**src/rtl/rr_arb_4x_nbit.sv**
```systemverilog
// rr_arb_4x_nbit: round-robin arbiter sharing one BUS_WIDTH-bit channel among
// four valid/ready requesters. A grant to a beat without 'last' locks the
// channel to that requester until its last beat. The winning beat goes into a
// one-entry output register along with its source index.
//
// Ports:
//   clk, rst        rising-edge clock, synchronous active-high reset
//   in_valid[3:0]   per-requester beat valid
//   in_last[3:0]    per-requester end-of-burst flag
//   in_data_a..d    requester 0..3 data
//   in_ready[3:0]   per-requester accept (one-hot or zero, combinational)
//   out_valid       output register holds a beat
//   out_ready       downstream accepts
//   out_data        registered selected data
//   out_src         index of the requester that supplied out_data
//   out_last        registered last flag of the accepted beat
module rr_arb_4x_nbit #(
   parameter int unsigned BUS_WIDTH = 8
) (
   input  logic                 clk,
   input  logic                 rst,
   input  logic [3:0]           in_valid,
   input  logic [3:0]           in_last,
   input  logic [BUS_WIDTH-1:0] in_data_a,
   input  logic [BUS_WIDTH-1:0] in_data_b,
   input  logic [BUS_WIDTH-1:0] in_data_c,
   input  logic [BUS_WIDTH-1:0] in_data_d,
   output logic [3:0]           in_ready,
   output logic                 out_valid,
   input  logic                 out_ready,
   output logic [BUS_WIDTH-1:0] out_data,
   output logic [1:0]           out_src,
   output logic                 out_last
);

   localparam int unsigned NUM_REQ = 4;

   typedef enum logic {
      ST_ARB   = 1'b0,
      ST_BURST = 1'b1
   } state_t;

   state_t                 state_q, state_d;
   logic [1:0]             ptr_q, ptr_d;
   logic [1:0]             owner_q, owner_d;
   logic                   out_valid_q, out_valid_d;
   logic [BUS_WIDTH-1:0]   out_data_q, out_data_d;
   logic [1:0]             out_src_q, out_src_d;
   logic                   out_last_q, out_last_d;

   logic [1:0]             win;
   logic                   win_found;
   logic [1:0]             cand;
   logic                   load_en;
   logic [1:0]             sel;
   logic [3:0]             grant;
   logic                   xfer;
   logic [BUS_WIDTH-1:0]   sel_data;

   // First valid requester searching ptr, ptr+1, ... (mod 4).
   always_comb begin
      win       = ptr_q;
      win_found = 1'b0;
      cand      = ptr_q;
      for (int k = 0; k < int'(NUM_REQ); k++) begin
         cand = 2'(ptr_q + 2'(k));
         if (!win_found && in_valid[cand]) begin
            win       = cand;
            win_found = 1'b1;
         end
      end
   end

   // Grant generation, data select and next-state logic.
   always_comb begin
      state_d     = state_q;
      ptr_d       = ptr_q;
      owner_d     = owner_q;
      out_valid_d = out_valid_q;
      out_data_d  = out_data_q;
      out_src_d   = out_src_q;
      out_last_d  = out_last_q;
      grant       = 4'b0000;

      // The output register can take a beat when empty or draining this cycle.
      load_en = ~out_valid_q | out_ready;
      sel     = (state_q == ST_BURST) ? owner_q : win;

      if (!rst) begin
         if (state_q == ST_BURST) begin
            // Owner keeps the channel even if its valid drops mid-burst.
            grant[owner_q] = load_en;
         end else if (load_en && win_found) begin
            grant[win] = 1'b1;
         end
      end

      xfer = |(grant & in_valid);

      case (sel)
         2'd0:    sel_data = in_data_a;
         2'd1:    sel_data = in_data_b;
         2'd2:    sel_data = in_data_c;
         default: sel_data = in_data_d;
      endcase

      if (xfer) begin
         out_valid_d = 1'b1;
         out_data_d  = sel_data;
         out_src_d   = sel;
         out_last_d  = in_last[sel];
         if (state_q == ST_ARB) begin
            ptr_d = 2'(sel + 2'd1);
            if (!in_last[sel]) begin
               state_d = ST_BURST;
               owner_d = sel;
            end
         end else if (in_last[sel]) begin
            state_d = ST_ARB;
         end
      end else if (out_valid_q && out_ready) begin
         out_valid_d = 1'b0;
      end
   end

   assign in_ready = grant;

   // State and output registers.
   always_ff @(posedge clk) begin
      if (rst) begin
         state_q     <= ST_ARB;
         ptr_q       <= 2'd0;
         owner_q     <= 2'd0;
         out_valid_q <= 1'b0;
         out_data_q  <= '0;
         out_src_q   <= 2'd0;
         out_last_q  <= 1'b0;
      end else begin
         state_q     <= state_d;
         ptr_q       <= ptr_d;
         owner_q     <= owner_d;
         out_valid_q <= out_valid_d;
         out_data_q  <= out_data_d;
         out_src_q   <= out_src_d;
         out_last_q  <= out_last_d;
      end
   end

   assign out_valid = out_valid_q;
   assign out_data  = out_data_q;
   assign out_src   = out_src_q;
   assign out_last  = out_last_q;

endmodule

```
**config.mk**
```make
export PLATFORM = ihp-sg13g2
export DESIGN_NAME = rr_arb_4x_nbit
export DESIGN_NICKNAME = d
export VERILOG_FILES = /design/src/rtl/rr_arb_4x_nbit.sv
export SDC_FILE = /design/constraint.sdc
export NUM_CORES = 1
export LEC_CHECK = 0
export BUFFER_PORTS_ARGS = -buffer_cell sg13g2_buf_2
export CORE_ASPECT_RATIO = 1.75
export CORE_UTILIZATION = 35
export DETAILED_ROUTE_END_ITERATION = 12
export GPL_ROUTABILITY_DRIVEN = 0
export PLACE_DENSITY = 0.63
export SLEW_MARGIN = 10
export SYNTH_ARGS = -nofsm -noshare
export SYNTH_HDL_FRONTEND = slang
export SYNTH_SLANG_ARGS = --single-unit
```
**constraint.sdc**
```tcl
create_clock -name clk -period 2.75 [get_ports clk]
set_input_delay 0.55 -clock clk [delete_from_list [all_inputs] [get_ports clk]]
set_output_delay 0.55 -clock clk [all_outputs]
set_load 0.005 [all_outputs]
```
# [After elaboration in Yosys (flattened, before gate mapping)]
# Index checks and enable logic that the tools add are counted.
[word_totals] register_bits=17 latch_bits=0 mem_bits_rw=0 rom_bits=0 in_bits=43 output_inout_bits=16 elab_cells=72 memories=0
[op_classes] addsub=4 multipliers=0 n_div=0 order_cmp=9 n_eq_ne=2 n_shift=0 mux=29 n_bitwise=6 n_reduce_logical=15
[ops] operator="8-bit one-hot mux with 3 select lines" n=1
[ops] operator="2-bit by 3-bit less-than comparator with 1-bit output (second input constant)" n=7
[ops] operator="1-bit two-way mux" n=14
[ops] operator="4-bit two-way mux" n=3
[ops] operator="1-bit binary-select mux with 2-bit select" n=5
[ops] operator="4-bit AND" n=2
[ops] operator="2-bit two-way mux" n=4
[ops] operator="1-bit logical AND" n=7
[ops] operator="2-bit by 1-bit adder with 2-bit output (second input constant)" n=2
[ops] operator="2-bit adder (second input constant)" n=2
[ops] operator="1-bit demux with 2-bit select" n=2
[ops] operator="2-bit by 1-bit >= comparator with 1-bit output (second input constant)" n=2
[ops] operator="4-bit OR reduction" n=1
[ops] operator="1-bit logical NOT" n=3
[ops] operator="1-bit inverter" n=3
[ops] operator="3-bit AND reduction" n=1
[ops] operator="2-bit by 1-bit == test with 1-bit output (second input constant)" n=1
[ops] operator="2-bit == test (second input constant)" n=1
[ops] operator="2-bit logical NOT" n=1
[ops] operator="2-bit AND reduction" n=1
[ops] operator="2-bit nonzero test" n=1
[ops] operator="1-bit OR" n=1

# [Logic depth before layout (Yosys ltp)]
# Gate-level depths: netlist (run 1).
[logic_depth] word_depth=22 depth_mapped=10 mapped_depth_nobuf=7

# [Worst setup path after synthesis (run 1)]
# Ideal clock, no wire load.
[synth_timing] path_type="input -> register" from="input port in_valid[2]" to="register out_data_q[0], in the netlist out_data[0]" setup_time_ps=126 arrival_time_ps=1568 t_required_ps=2624 slack_ps=1056 stages=8 n_path_buf=1 cell_sequence="or3_1 > nand4_1 > a21oi_1 > nor2_1 > buf_4 > mux4_1 > a21o_1 > a21oi_1"
[synth_via] elab_chain_cells=21 word_cells_on_any_way=37 cone_classes="2 x order compare; 2 x eq/ne; 22 x mux; 1 x bitwise; 10 x reduce/logical"
[synth_lines] item="from (decl)" line_no="22" text="input logic [3:0] in_valid,"
[synth_lines] item="1-bit binary-select mux with 2-bit select" line_no="67" text="if (!win_found && in_valid[cand]) begin"
[synth_lines] item="1-bit two-way mux (implied by the code)" line_no="67"
[synth_lines] item="1-bit two-way mux" line_no="67"
[synth_lines] item="1-bit logical NOT" line_no="67"
[synth_lines] item="1-bit logical AND" line_no="67"
[synth_lines] item="1-bit two-way mux" line_no="67"
[synth_lines] item="1-bit logical NOT" line_no="67"
[synth_lines] item="1-bit logical AND" line_no="67"
[synth_lines] item="(+5 left out)"
[synth_lines] item="1-bit logical AND (implied by the code)" line_no="94" text="grant[win] = 1'b1;"
[synth_lines] item="1-bit two-way mux (implied by the code)" line_no="94"
[synth_lines] item="1-bit demux with 2-bit select" line_no="94"
[synth_lines] item="4-bit two-way mux" line_no="93" text="end else if (load_en && win_found) begin"
[synth_lines] item="4-bit two-way mux" line_no="90" text="if (state_q == ST_BURST) begin"
[synth_lines] item="4-bit two-way mux" line_no="89" text="if (!rst) begin"
[synth_lines] item="4-bit AND" line_no="98" text="xfer = |(grant & in_valid);"
[synth_lines] item="4-bit OR reduction" line_no="98"
[synth_lines] item="to (signal assigned)" line_no="143" text="out_data_q <= out_data_d;"
[synth_lines] item="to (decl)" line_no="47" text="logic [BUS_WIDTH-1:0] out_data_q, out_data_d;"
# Parallel ways exist; a longest one is shown, timed or not. The select of a mux whose other input is x is not followed.
# A chain may end at the register's enable or synchronous reset.

# [Worst setup path in the final report (run 1)]
[layout_timing] from="input port in_valid[2]" to="register out_data_q[5], in the netlist out_data[5]"
# Same word-level chain as after synthesis.

==> impl_results.md, run 1 <==
- CTS tree: done
- Slew margin rel.: 0.879
- Initial core utilization: 0.358
- Sw frac: 0.294
- Final Non-Filler Cells: 269
- Max-fanout violation count: 0
- CP Launch Point: in_valid[2]
- Port-buffer cells: 58
- Final period util: 0.723
- Flops & latches, synth: 17
- Status: complete, no violations
- WL/cell: 21.5 µm
- Critical path arrival: 2.05 ns
- Post-layout nets: 311
- Worst Setup End Kind: flip-flop
- Largest net degree at the start of global routing: 9
- Via density: 5.19
- RSZ-0062 raised after global routing: no
- Count of different cell masters after synthesis: 34
- Highest clock rate: 0.503 GHz
- Die width: 101 µm
- Inserted Diodes: 0
- Critical path class: in2reg
- Int Pwr: 774 µW
- Number of buffers created by CTS: 5
- Pwr Density: 328 nW/µm²
- Total area of sequential cells: 833 µm²
- Clk pwr share: 0.118
- Hold-fix buffers, CTS: 0
- Skew-Pair Late Insertion Delay: 0.18 ns
- Yosys warns: 1
- Fill cells: 493
- Post-synth top area share: 0.314
- Via count: 1396
- Commonest cells after routing, fill and taps aside: buf_2 (58), inv_1 (45), dfrbpq_1 (17), tiehi (17), nand3_1 (16)
- Post-Place Cells: 261
- Worst vdd ir: 1.90 mV
- Die height: 150 µm
- Initial antenna violation count: 0
- GR Overflow Total: 0
- Routed wire length: 5790 µm
- Yosys top cell by area: dfrbpq_1
- CP Launch Type: input pin
- Hold path start: out_data[7]
- Die Area: 15100 µm²
- Flop pwr share: 0.412
- Sequential area share after synthesis: 0.314
- Final Skew: 0.00274 ns
- Clock-pin slew on the worst setup and hold paths: 0.04 ns
- Commonest non-fill, non-tap cell in the layout: buf_2
- Syn-to-layout area delta: 26.1%
- First DRT Iteration DRCs: 83
- Initial DRT Pass Iterations: 4
- Crit path time final: 1.99 ns
- First-pass GRT wire length: 9060 µm
- Vias in the first global route: 1406
- Final setup viols: 0
- Setup Buffers After CTS: 0
- Total track usage: 0.0544
- Core area: 7400 µm²
- Final hold vios: 0
- Hpwl dp: 4910 µm
- Switching pwr: 323 µW
- Synth top area cells: dfrbpq_1 (31%), mux4_1 (13%), inv_1 (8.6%)
- Tap Count: 0
- Netlist area before placement: 2650 µm²
- Row cnt: 30
- Gate power share: 0.470
- Post-route DRC: 0
- Leak: 262 nW
- Antenna Nets Post-Route: 0
- H-tree levels: 2
- Worst slew pin tran: 0.302 ns
- Main synth FF type: dfrbpq_1
- Max cap viols: 0
- R2R Path Start: ptr_q[0]
- # IOs: 59
- Slew Viols, Final: 0
- Post-cts sizing count: 0
- Final core utilization: 0.452
- Clock Sink Count: 17
- Share of cells above drive strength 1: 0.268
- Syn avg cell area: 14.4 µm²
- Maximum clock path buffer count: 2
- Crit path max fanout: 8
- Root Driver: buf_4
- Setup TNS Final: 0 ns
- Critical path data required time: 2.81 ns
- Hold Path Class: reg2reg
- Mapped Cells: 184
- Multi-input gate area: 1440 µm²
## stage by stage
step	instance area (µm²)	total power, mW	worst slack [ns]	hold WS, ns
floorplan	2770	0.859	1.06	0.285
finish	3350	1.10	0.762	0.301
CTS	3350	1.11	0.743	0.306
global placement	3260	0.973	0.574	0.294
detailed placement	3260	0.975	0.549	0.295
global route	3350	1.17	0.619	0.325
## worst paths after layout
kind              slack [ns]  depth (start not counted)     endpoint
hold reg to reg         0.30                          2  out_data[7]
setup / recovery        0.76                          9  out_data[5]
setup reg to reg        0.96                          8  out_data[5]
hold / removal          0.30                          2  out_data[7]
## layout make-up
cell class,instances,share of cell area
Multi-Input combinational cell,113,0.432
Sequential cell,17,0.249
Timing Repair Buffer,72,0.188
Inverter,42,0.0683
Tie cell,17,0.0369
Clock buffer,5,0.0217
Clock inverter,3,0.00488
## flip-flops by register name, summed over array words and instances, names as in the netlist
signal     cells
out_data       8
owner_q        2
out_last       1
ptr_q          2
state_q        1
out_valid      1
out_src        2
## cells by family (layout without fill, tap and decap cells)
logic type | after synthesis | in the layout | synth area share
AND/OR/NAND/NOR | 61 | 61 | 0.227
buffers and inverters | 53 | 122 | 0.139
AO/OA/AOI/OAI | 40 | 40 | 0.169
flip-flops | 17 | 17 | 0.314
multiplexers | 11 | 11 | 0.143
other | 1 | 17 | 0.00274
XOR/XNOR | 1 | 1 | 0.00547
## synth_stat cells (4+ instances only)
cell type,number
a21o_1,12
a21oi_1,12
a21oi_2,4
and2_1,6
dfrbpq_1,17
inv_1,42
mux4_1,9
nand2_1,4
nand2b_1,4
nand3_1,16
nand3b_1,4
nor2_1,8
nor2b_1,5
o21ai_1,7
## worst max-delay path, stage by stage
cell and delay, ns:
buf_2 0.09, or3_1 0.16, nand4_1 0.07, a21oi_1 0.15, nor2_1 0.22, buf_1 0.31, mux4_1 0.31, a21o_1 0.11
a21oi_1 0.07
## power by group through the flow
stage	Combinational (mW)	Sequential, mW	Clock (mW)
3_3_place_gp	0.517	0.456	0
6_report	0.515	0.452	0.130
4_1_cts	0.520	0.452	0.135
5_1_grt	0.566	0.458	0.147
3_5_place_dp	0.519	0.457	0
2_1_floorplan	0.410	0.449	0
## layer usage
metal / track usage / vias up / wire [µm]
Metal5: 0 / - / 0
Metal4: 0 / 0 / 79
Metal3: 0.0660 / 24 / 2070
Metal2: 0.169 / 583 / 3640
Metal1: - / 789 / -
Power figures use the tool's default switching activity.
==> run 2, diff against run 1 <==
--- a/config.mk
+++ b/config.mk
@@ -10,7 +10,7 @@
 export CORE_UTILIZATION = 35
 export DETAILED_ROUTE_END_ITERATION = 12
 export GPL_ROUTABILITY_DRIVEN = 0
-export PLACE_DENSITY = 0.63
+export PLACE_DENSITY = 0.66
 export SLEW_MARGIN = 10
 export SYNTH_ARGS = -nofsm -noshare
 export SYNTH_HDL_FRONTEND = slang
==> constraint.sdc (replaced) <==
create_clock -name clk -period 1.8 [get_ports clk]
set_input_delay 0.36 -clock clk [delete_from_list [all_inputs] [get_ports clk]]
set_output_delay 0.36 -clock clk [all_outputs]
set_load 0.005 [all_outputs]
==> run 2 against run 1 <==
- die area unchanged
- register-to-register slack lost 0.69 ns
- core utilization up 0.71 points
- worst setup slack worse by 0.51 ns
- cell count up 1.5%
==> impl_results.md, run 2 (synthesis gave the netlist of run 1 again) <==
- Hold-fix buffers, CTS: 0
- Crit path time final: 1.55 ns
- Via density: 5.14
- Max FFs per register: 8
- Final setup viols: 0
- Antenna Nets Post-Route: 0
- Slew Viols, Final: 0
- Clock-pin slew on the worst setup and hold paths: 0.04 ns
- Commonest cells after routing, fill and taps aside: buf_2 (62), inv_1 (45), dfrbpq_1 (17), tiehi (17), nand3_1 (16)
- Setup TNS Final: 0 ns
- Worst vdd ir: 5.57 mV
- Syn-to-layout area delta: 28.1%
- CTS tree: done
- Skew-Pair Late Insertion Delay: 0.18 ns
- Post-DP Area: 3310 µm²
- Critical path data required time: 1.86 ns
- Worst Setup End Kind: flip-flop
- Pwr Density: 501 nW/µm²
- First-pass GRT wire length: 8810 µm
- Hold Path Cell Cnt: 2
- Die width: 101 µm
- Final Cell Area: 3400 µm²
- Critical path arrival: 1.61 ns
- Max cap viols: 0
- Dpl ws: 0.0759 ns
- Max-fanout violation count: 0
- Hpwl dp: 4910 µm
- Maximum clock path buffer count: 2
- Initial core utilization: 0.358
- CP Launch Type: input pin
- Final period util: 0.861
- Via count: 1403
- Die Area: 15100 µm²
- Critical path class: in2reg
- Number of buffers created by CTS: 5
- GR Overflow Total: 0
- Routed wire length: 5770 µm
- Worst slew pin tran: 0.235 ns
- R2R depth: 9
- Status: complete, no violations
- Final Skew: 0.00385 ns
- Post-layout nets: 315
- Post-cts sizing count: 0
- Total track usage: 0.0536
- Port-buffer cells: 58
- Final worst slack: 0.250 ns
- Commonest non-fill, non-tap cell in the layout: buf_2
- Leak: 260 nW
- Die height: 150 µm
- Setup Buffers After CTS: 0
- Root Driver: buf_4
- Hold Path Class: reg2reg
- Clock Sink Count: 17
- Post-route DRC: 0
- Inserted Diodes: 0
- # IOs: 59
- First DRT Iteration DRCs: 68
- H-tree levels: 2
- Row cnt: 30
- Highest clock rate: 0.645 GHz
- Core area: 7400 µm²
- Tap Count: 0
- Initial DRT Pass Iterations: 4
- Slew margin rel.: 0.906
- RSZ-0062 raised after global routing: no
- Final hold vios: 0
- Vias in the first global route: 1395
- Crit path max fanout: 8
- Initial antenna violation count: 0
- Share of cells above drive strength 1: 0.282
- WL/cell: 21.1 µm
- Largest net degree at the start of global routing: 9
[run 2: cell types whose count changed in the layout (fill, tap and decap cells not counted), sizes merged]
cell  change
buf       +4
[run 2: worst paths after layout]
kind / start / end / slack, ns
worst min-delay path: out_data[6] / out_data[6] / 0.30
worst min register to register: out_data[6] / out_data[6] / 0.30
worst max register to register: ptr_q[0] / out_data[0] / 0.27
worst max-delay path: in_valid[2] / out_data[0] / 0.25
[run 2: critical path, stage by stage]
cell and delay (ns):
buf_2 0.09, nor2_2 0.07, a21oi_2 0.08, nor3_1 0.21
o21ai_1 0.13, a22oi_1 0.14, buf_2 0.16, buf_1 0.17
a21o_1 0.14, a21oi_1 0.06
[run 2: where the power goes]
part | switching (mW) | internal, mW
Sequential | 0.0443 | 0.647
Clock | 0.0943 | 0.107
Combinational | 0.360 | 0.450
[run 2: through the flow]
| step | util | hold WS [ns] | power (mW) | instances |
|---|---|---|---|---|
| 2_1_floorplan | - | 0.285 | 1.31 | 200 |
| 3_3_place_gp | 0.447 | 0.287 | 1.51 | 265 |
| 3_5_place_dp | 0.447 | 0.291 | 1.51 | 265 |
| 4_1_cts | 0.459 | 0.302 | 1.72 | 273 |
| 5_1_grt | 0.459 | 0.318 | 1.82 | 273 |
| 6_report | 0.459 | 0.298 | 1.70 | 273 |
[run 2: area by class of cell]
type / instances / area, µm²
flip-flops and latches: 17 / 833
repair buffers: 76 / 680
fillers: 493 / 4000
multi-input cells: 113 / 1440
inverters: 42 / 229
clock buffers: 5 / 72.6
clock inverters: 3 / 16.3
tie cells: 17 / 123
[run 2: metal layers]
metal | up-vias | share of wire | routed length (µm) | track usage
Metal1 | 797 | - | - | -
Metal2 | 582 | 0.61 | 3520 | 0.166
Metal3 | 24 | 0.36 | 2090 | 0.0655
Metal4 | 0 | 0.026 | 151 | 0
Metal5 | - | 0 | 0 | 0
==> run 3, diff against run 2 <==
--- a/config.mk
+++ b/config.mk
@@ -6,11 +6,13 @@
 export NUM_CORES = 1
 export LEC_CHECK = 0
 export BUFFER_PORTS_ARGS = -buffer_cell sg13g2_buf_2
+export CELL_PAD_IN_SITES_DETAIL_PLACEMENT = 0
+export CELL_PAD_IN_SITES_GLOBAL_PLACEMENT = 1
 export CORE_ASPECT_RATIO = 1.75
 export CORE_UTILIZATION = 35
 export DETAILED_ROUTE_END_ITERATION = 12
 export GPL_ROUTABILITY_DRIVEN = 0
-export PLACE_DENSITY = 0.66
+export PLACE_DENSITY = 0.82
 export SLEW_MARGIN = 10
 export SYNTH_ARGS = -nofsm -noshare
 export SYNTH_HDL_FRONTEND = slang
==> run 3 against run 2 <==
- combinational power shrank 1%
- global-route usage grew 0.12 points
- flip-flop and latch count is the same
- wire length grew 1.4%
- sequential power is essentially flat
- worst setup slack lost 0.022 ns
==> impl_results.md, run 3 (synthesis gave the netlist of run 1 again) <==
- Slew Viols, Final: 0
- Setup Buffers After CTS: 0
- Worst slew pin tran: 0.260 ns
- Initial DRT Pass Iterations: 4
- Top delay family on crit path: simple AND/OR/NAND/NOR gates
- Via count: 1367
- Critical path class: in2reg
- Critical path arrival: 1.63 ns
- Final Cell Area: 3370 µm²
- Final setup viols: 0
- Syn-to-layout area delta: 27.0%
- Min Hold Slack: 0.303 ns
- Hpwl dp: 4950 µm
- Overall Power: 1.70 mW
- Slowest cell delay on critical path: 0.24 ns
- Maximum clock path buffer count: 2
- Post-cts sizing count: 0
- Highest clock rate: 0.636 GHz
- Max cap viols: 0
- Post-layout nets: 313
- Final Non-Filler Cells: 271
- Hold path start: out_data[6]
- Port-buffer cells: 58
- Critical path's slowest cell: nor4_1
- R2R Path Start: ptr_q[1]
- WL/cell: 21.6 µm
- Reg2reg end: owner_q[0]
- Final period util: 0.873
- Row cnt: 30
- CP Launch Type: input pin
- Skew-Pair Late Insertion Delay: 0.19 ns
- Worst Setup End Kind: flip-flop
- Total track usage: 0.0549
- Max FFs per register: 8
- Hold Path Class: reg2reg
- Flop2flop setup slack: 0.29 ns
- Crit path max fanout: 7
- Root Driver: buf_4
- Metal3 wire len: 2160 µm
- Commonest cells after routing, fill and taps aside: buf_2 (63), inv_1 (45), dfrbpq_1 (17), tiehi (17), nand3_1 (16)
- Hold path endpoint: out_data[6]
- Clock-pin slew on the worst setup and hold paths: 0.04 ns
- Core area: 7400 µm²
- Via density: 5.04
- Largest net degree at the start of global routing: 9
- Inserted Diodes: 0
- Pwr Density: 504 nW/µm²
- Die height: 150 µm
- Metal2 wire length: 3550 µm
- Post-DP Area: 3280 µm²
- Commonest non-fill, non-tap cell in the layout: buf_2
- Hold-fix buffers, CTS: 0
- Share of cells above drive strength 1: 0.284
- Clock Sink Count: 17
- Vias in the first global route: 1399
- CTS tree: done
- Critical path data required time: 1.86 ns
- Crit path cell chain: buf_2 > nor4_1 > nor3_2 > o21ai_1 > o21ai_1 > a22oi_1 > buf_1 > buf_2 > nand3_1 > a21oi_1
- Crit path time final: 1.57 ns
- Final hold vios: 0
- Die Area: 15100 µm²
- First-pass GRT wire length: 8990 µm
- Worst vdd ir: 9.81 mV
- Hold Path Cell Cnt: 2
- Initial core utilization: 0.358
- H-tree levels: 2
- Antenna Nets Post-Route: 0
- Initial antenna violation count: 0
- Tap Count: 0
- Leak: 259 nW
- Number of buffers created by CTS: 5
- R2R depth: 7
- Buf/Inv on CP: 3
- GR Overflow Total: 0
- Final Skew: 0.00516 ns
- First DRT Iteration DRCs: 96
- RSZ-0062 raised after global routing: no
- Post-Place Cells: 263
- Setup TNS Final: 0 ns
- # IOs: 59
- Die width: 101 µm
- Slew margin rel.: 0.896
- Routed wire length: 5850 µm
- Max-fanout violation count: 0
- Routed wl Metal4: 137 µm
- Post-route DRC: 0
- Status: complete, no violations
==> run 3: tightest hold or removal path, stage by stage (launching register included) <==
cell,delay [ns]
dfrbpq_1,0.18
nand3_1,0.04
a21oi_1,0.05
==> run 3: through the flow <==
| stage | utilization | setup slack (ns) |
|---|---|---|
| 3_3_place_gp | 0.443 | 0.0515 |
| 5_1_grt | 0.455 | 0.112 |
| 6_report | 0.455 | 0.228 |
| 3_5_place_dp | 0.443 | 0.0491 |
| 2_1_floorplan | - | 0.296 |
| 4_1_cts | 0.455 | 0.244 |
==> run 3: worst max-delay path by stage <==
| stage | start | to | cells after the start |
|---|---|---|---|
| after floorplan | in_valid[2] | out_data[0] | 8 |
| after CTS | in_valid[2] | out_data[5] | 10 |
| after detailed placement | in_valid[2] | out_data[5] | 10 |
| after global routing | in_valid[2] | out_data[5] | 10 |
| final | in_valid[2] | out_data[5] | 10 |
| after global placement | in_valid[2] | out_data[5] | 10 |
==> run 3: power breakdown <==
| group | internal [mW] | switching [mW] |
|---|---|---|
| sequential | 0.647 | 0.0446 |
| clock | 0.107 | 0.0972 |
| combinational | 0.440 | 0.362 |
==> run 3: area by class of cell <==
cell class	instances	area (µm²)
clock buffers	5	72.6
clock inverters	3	16.3
flip-flops and latches	17	833
inverters	42	229
multi-input cells	113	1440
repair buffers	74	651
tie cells	17	123
fillers	506	4030
==> run 3: metal layers <==
metal	vias up	part of all wire	track usage
Metal5	-	0	0
Metal4	0	0.023	0
Metal3	19	0.37	0.0681
Metal2	554	0.61	0.169
Metal1	794	-	-
